<file path="config.mk">
export PLATFORM = ihp-sg13g2
export DESIGN_NAME = pipeline_stall_ctrl
export DESIGN_NICKNAME = d
export VERILOG_FILES = /design/src/rtl/pipeline_stall_ctrl.sv
export SDC_FILE = /design/constraint.sdc
export NUM_CORES = 1
export LEC_CHECK = 0
export ABC_AREA = 1
export BUFFER_PORTS_ARGS = -buffer_cell sg13g2_buf_2
export CAP_MARGIN = 10
export CORE_ASPECT_RATIO = 1.1
export CORE_UTILIZATION = 56
export CTS_CLUSTER_SIZE = 5
export DETAILED_ROUTE_END_ITERATION = 12
export PLACE_DENSITY = 0.87
export SLEW_MARGIN = 15
export SYNTH_ARGS = -nofsm -noshare
export SYNTH_HDL_FRONTEND = slang
export SYNTH_SLANG_ARGS = --single-unit
</file>
<file path="constraint.sdc">
create_clock -name clk_i -period 2.3 [get_ports clk_i]
set_input_delay 0.575 -clock clk_i [delete_from_list [all_inputs] [get_ports clk_i]]
set_output_delay 0.575 -clock clk_i [all_outputs]
set_load 0.02 [all_outputs]
</file>
<file path="src/rtl/pipeline_stall_ctrl.sv">
// Pipeline hazard/stall controller: load-use bubbles, branch flushes and
// data-memory wait stalls with a timeout trap, plus saturating statistics.
module pipeline_stall_ctrl #(
  parameter int TIMEOUT = 1000
) (
  input  logic        clk_i,
  input  logic        rst_i,
  input  logic [4:0]  ID_RS1_i,
  input  logic [4:0]  ID_RS2_i,
  input  logic [4:0]  ID_EX_Rd_i,
  input  logic        ID_EX_MemRead_i,
  input  logic        Branch_taken_i,
  input  logic        EX_MEM_MemReq_i,
  input  logic        dmem_ack_i,
  input  logic        clr_cnt_i,
  output logic        PC_Write_o,
  output logic        IF_ID_Write_o,
  output logic        NoOp_o,
  output logic        IF_ID_Flush_o,
  output logic        Pipe_Stall_o,
  output logic        timeout_o,
  output logic [15:0] stall_cnt_o,
  output logic [15:0] flush_cnt_o
);

  localparam int CW = (TIMEOUT > 1) ? $clog2(TIMEOUT) : 1;
  localparam logic [CW-1:0] WAIT_LIM = CW'(TIMEOUT - 1);

  typedef enum logic [1:0] {IDLE, MEM_WAIT, ERROR} state_t;

  state_t        state, state_nxt;
  logic [CW-1:0] wait_cnt, wait_cnt_nxt;
  logic          hazard, memstall;
  logic          pc_wr, ifid_wr, noop, flush;

  assign hazard = ID_EX_MemRead_i && (ID_EX_Rd_i != 5'd0) &&
                  ((ID_EX_Rd_i == ID_RS1_i) || (ID_EX_Rd_i == ID_RS2_i));

  always_comb begin
    state_nxt    = state;
    wait_cnt_nxt = wait_cnt;
    memstall     = 1'b0;
    case (state)
      IDLE: begin
        // An ack in the request cycle is a zero-wait access.
        if (EX_MEM_MemReq_i && !dmem_ack_i) begin
          memstall     = 1'b1;
          state_nxt    = MEM_WAIT;
          wait_cnt_nxt = '0;
        end
      end
      MEM_WAIT: begin
        if (dmem_ack_i) begin
          state_nxt = IDLE;
        end else begin
          memstall = 1'b1;
          if (wait_cnt == WAIT_LIM) state_nxt = ERROR;
          else                      wait_cnt_nxt = wait_cnt + CW'(1);
        end
      end
      ERROR:   memstall = 1'b1;
      default: state_nxt = IDLE;
    endcase
  end

  always_comb begin
    pc_wr   = 1'b1;
    ifid_wr = 1'b1;
    noop    = 1'b0;
    flush   = 1'b0;
    if (memstall) begin
      pc_wr   = 1'b0;
      ifid_wr = 1'b0;
    end else if (hazard) begin
      // A taken branch here is dropped; it re-resolves once the bubble clears.
      pc_wr   = 1'b0;
      ifid_wr = 1'b0;
      noop    = 1'b1;
    end else if (Branch_taken_i) begin
      flush   = 1'b1;
    end
  end

  // Reset forces every control output low regardless of the clock.
  assign PC_Write_o    = rst_i & pc_wr;
  assign IF_ID_Write_o = rst_i & ifid_wr;
  assign NoOp_o        = rst_i & noop;
  assign IF_ID_Flush_o = rst_i & flush;
  assign Pipe_Stall_o  = rst_i & memstall;

  always_ff @(posedge clk_i or negedge rst_i) begin
    if (!rst_i) begin
      state     <= IDLE;
      wait_cnt  <= '0;
      timeout_o <= 1'b0;
    end else begin
      state     <= state_nxt;
      wait_cnt  <= wait_cnt_nxt;
      if ((state == MEM_WAIT) && (state_nxt == ERROR)) timeout_o <= 1'b1;
    end
  end

  always_ff @(posedge clk_i or negedge rst_i) begin
    if (!rst_i) begin
      stall_cnt_o <= '0;
      flush_cnt_o <= '0;
    end else if (clr_cnt_i) begin
      stall_cnt_o <= '0;
      flush_cnt_o <= '0;
    end else begin
      if ((Pipe_Stall_o || NoOp_o) && (stall_cnt_o != 16'hFFFF))
        stall_cnt_o <= stall_cnt_o + 16'd1;
      if (IF_ID_Flush_o && (flush_cnt_o != 16'hFFFF))
        flush_cnt_o <= flush_cnt_o + 16'd1;
    end
  end

endmodule
</file>
==> results.py <==
metrics = {
    "finish": {
        "drive_gt1_frac": 0.1835,
        "final_nets": 457,
        "diodes": 0,
        "syn2layout_area_growth_pct": 15.39,
    },
    "synth": {
        "synth_seq_cells": 45,
        "syn_area_sq_um": 4797,
        "dominantRegCellSynth": "dfrbpq_1",
        "yosys_warnings": 1,
        "synth.yosys.seq_area_share": 0.4595,
        "avgSynthCellArea_sq_um": 13.51,
        "syn_inst": 355,
        "syn_nets": 377,
        "yosysUniqueCellTypes": 22,
        "synth_area_leaders": "dfrbpq_1 46%, nand2_1 11%, nand3_1 7.2%, nor2_1 5.6%, inv_1 5.6%",
        "synth_commonest_cells": "73 x nand2_1, 49 x inv_1, 45 x dfrbpq_1",
        "synth.top_cell.area_share": 0.4595,
        "synth_most_common_cell": "nand2_1",
        "synth_top_cell_by_area": "dfrbpq_1",
    },
    "critical_path": {
        "r2r_cells": 12,
        "end_kind": "flip-flop",
        "reg2reg_from": "flush_cnt_o[0]",
        "worstPathMaxFanout": 8,
        "cp-endpoint": "flush_cnt_o[4]",
        "r2r-end": "flush_cnt_o[4]",
        "arrival_ns": 2.14,
        "regToRegSetupSlack_ns": 0.28,
        "cp-start-kind": "flip-flop",
        "cp.required_ns": 2.42,
        "cp-startpoint": "flush_cnt_o[0]",
        "worstSetupPathType": "reg2reg",
    },
    "route": {
        "drc_errors": 0,
        "dr.pass1.iters": 4,
        "viasPerCell": 5.771,
        "drt-total-wl_um": 9348,
        "post_drt_wl_per_cell_um": 21.44,
        "drt_iter0_drc": 231,
        "dr_total_vias": 2516,
        "postRouteAntennaNets": 0,
    },
    "clock_network": {
        "cts_made_buffers": 9,
        "clock-sinks": 45,
        "insertion_delay_ns": 0.23,
        "clock_path_buffers": 2,
        "post-cts-setup-buffers": 0,
        "cts_tree": "done",
        "postCtsHoldBufs": 0,
        "cts.clk_slew.worst_paths_ns": 0.05,
        "root_buffer": "buf_4",
        "ctsResizeCount": 0,
        "htreeDepth": 3,
    },
    "power": {
        "vdd.ir_drop.worst_v": 0.002834,
        "intPower_mw": 1.210,
        "power_density_nw_per_um2": 257.6,
        "switchingPower_mw": 0.2156,
        "combPwrFrac": 0.049,
        "seqPwrFrac": 0.728,
        "p_leak_nw": 201.0,
        "switching_share": 0.1513,
        "clockPowerShare": 0.223,
    },
    "floorplanning": {
        "core_sq_um": 8301,
        "rows": 25,
        "die_w_um": 123.3,
        "dieArea_sq_um": 16280,
        "initial_utilization": 0.5779,
        "pin_count": 60,
        "n_tap_cell": 0,
        "fp.dieH_um": 132.1,
    },
    "placed_design": {
        "place_ws_ns": 0.3137,
        "portBuffers": 59,
        "dp_hpwl_um": 7538,
        "gp_congestion": 0.5070,
    },
    "sta": {
        "period_minus_slack_ns": 2.022,
        "finalHoldViolations": 0,
        "grt_setup_unrepaired": "false",
        "fmax_mhz": 494.6,
        "fin_crit_sh": 0.8790,
        "setup_tns_ns": 0,
        "fin_skew_ns": 0.002839,
        "slew_headroom": 0.8976,
        "drv_fanout": 0,
        "worst_pin_slew_ns": 0.2568,
        "hold_slack_ns": 0.2941,
        "setup_viol": 0,
        "slew_viol_final": 0,
        "finalWorstSetupSlack_ns": 0.2782,
    },
    "job": {
        "drv_cap": 0,
    },
    "global_routing": {
        "gr-usage-all-layers": 0.08189,
        "grt_max_degree": 9,
        "grt_pass1_wl_um": 15080,
        "grt_pass1_vias": 2405,
        "grt_util_metal3": 0.1063,
        "grt-busiest-layer": "Metal2",
        "grt-ovfl-total": 0,
        "gr-usage-metal4": 0.004071,
        "grtUsagemetal2": 0.2358,
        "antenna_found_initial": 0,
    },
    "min_path": {
        "hold_class": "reg2reg",
    },
    "status": {
        "status": "complete, no violations",
    },
}
-- worst min-delay path by stage --
stage | slack [ns] | from | to | cells past startpoint
finish | 0.29 | timeout_o | timeout_o | 1
global route | 0.31 | timeout_o | timeout_o | 1
CTS | 0.30 | timeout_o | timeout_o | 1
detailed placement | 0.28 | timeout_o | timeout_o | 1
global placement | 0.27 | timeout_o | timeout_o | 1
floorplan | 0.28 | wait_cnt[8] | wait_cnt[8] | 2
-- cells in the final DEF (no fill, tap or decap) --
| cell | instances |
|---|---|
| nand3_1 | 38 |
| inv_1 | 52 |
| nor2b_1 | 5 |
| dfrbpq_1 | 45 |
| buf_2 | 61 |
| nor3_1 | 18 |
| nor2_1 | 37 |
| nand3b_1 | 1 |
| nor3_2 | 6 |
| xnor2_1 | 9 |
| nor4_1 | 3 |
| o21ai_1 | 9 |
| nand2b_1 | 7 |
| inv_2 | 1 |
| buf_1 | 20 |
| a21oi_1 | 16 |
| nand2_2 | 3 |
| nand2_1 | 73 |
| nand4_1 | 15 |
| xor2_1 | 5 |
| buf_4 | 9 |
| and2_1 | 3 |
-- cells by family (layout without fill, tap and decap cells) --
| logic type | count (synthesis) | after routing | share of synthesized area |
|---|---|---|---|
| buffers and inverters | 62 | 143 | 0.07943 |
| xor gates and xnor gates | 14 | 14 | 0.04236 |
| DFF | 45 | 45 | 0.4595 |
| AOI/OAI and AO/OA | 25 | 25 | 0.04728 |
| and+or+nand+nor | 209 | 209 | 0.3714 |
-- final cells by class --
type                            instances  area (sq um)
Fill cell                             421          2765
Multi-Input combinational cell        248          2212
Sequential cell                        45          2205
Timing Repair Buffer                   81         698.5
Inverter                               50         274.0
Clock buffer                            9         130.6
Clock inverter                          3         16.33
-- power groups by stage --
stage	clock, mW	combinational, mW	sequential, mW
global route	0.357	0.0767	1.04
detailed placement	0	0.0700	1.05
global placement	0	0.0678	1.05
finish	0.318	0.0699	1.04
CTS	0.327	0.0702	1.04
floorplan	0	0.0297	1.05
-- metal layers --
| layer | routed length, um | vias to the layer above | share of wire |
|---|---|---|---|
| Metal5 | 16 | - | 0.0017 |
| Metal4 | 520 | 4 | 0.056 |
| Metal3 | 3586 | 93 | 0.38 |
| Metal2 | 5224 | 1075 | 0.56 |
| Metal1 | - | 1344 | - |
-- state kept, by name (all words and copies together), names as in the netlist --
name / count
stall_cnt_o: 16
flush_cnt_o: 16
timeout_o: 1
state: 2
wait_cnt: 10
-- worst max-delay path, cell delays in order, from the launching register on --
cell      delay, ns
dfrbpq_1       0.24
nand2_2        0.09
nor3_2         0.13
nand4_1        0.20
nor3_2         0.16
nand4_1        0.26
nor3_2         0.15
nand3_1        0.21
nand2_2        0.13
buf_2          0.15
inv_2          0.07
nand2_1        0.04
nand2_1        0.05
-- stage by stage --
stage	utilization	instance area, sq um	instances	total power, mW
after detailed placement	0.6492	5389	424	1.121
after global routing	0.6669	5536	436	1.470
after floorplan	-	4797	355	1.082
after global placement	0.6492	5389	424	1.118
after CTS	0.6669	5536	436	1.434
final	0.6669	5536	436	1.426
Note: power is estimated with default switching activity, not from simulation.
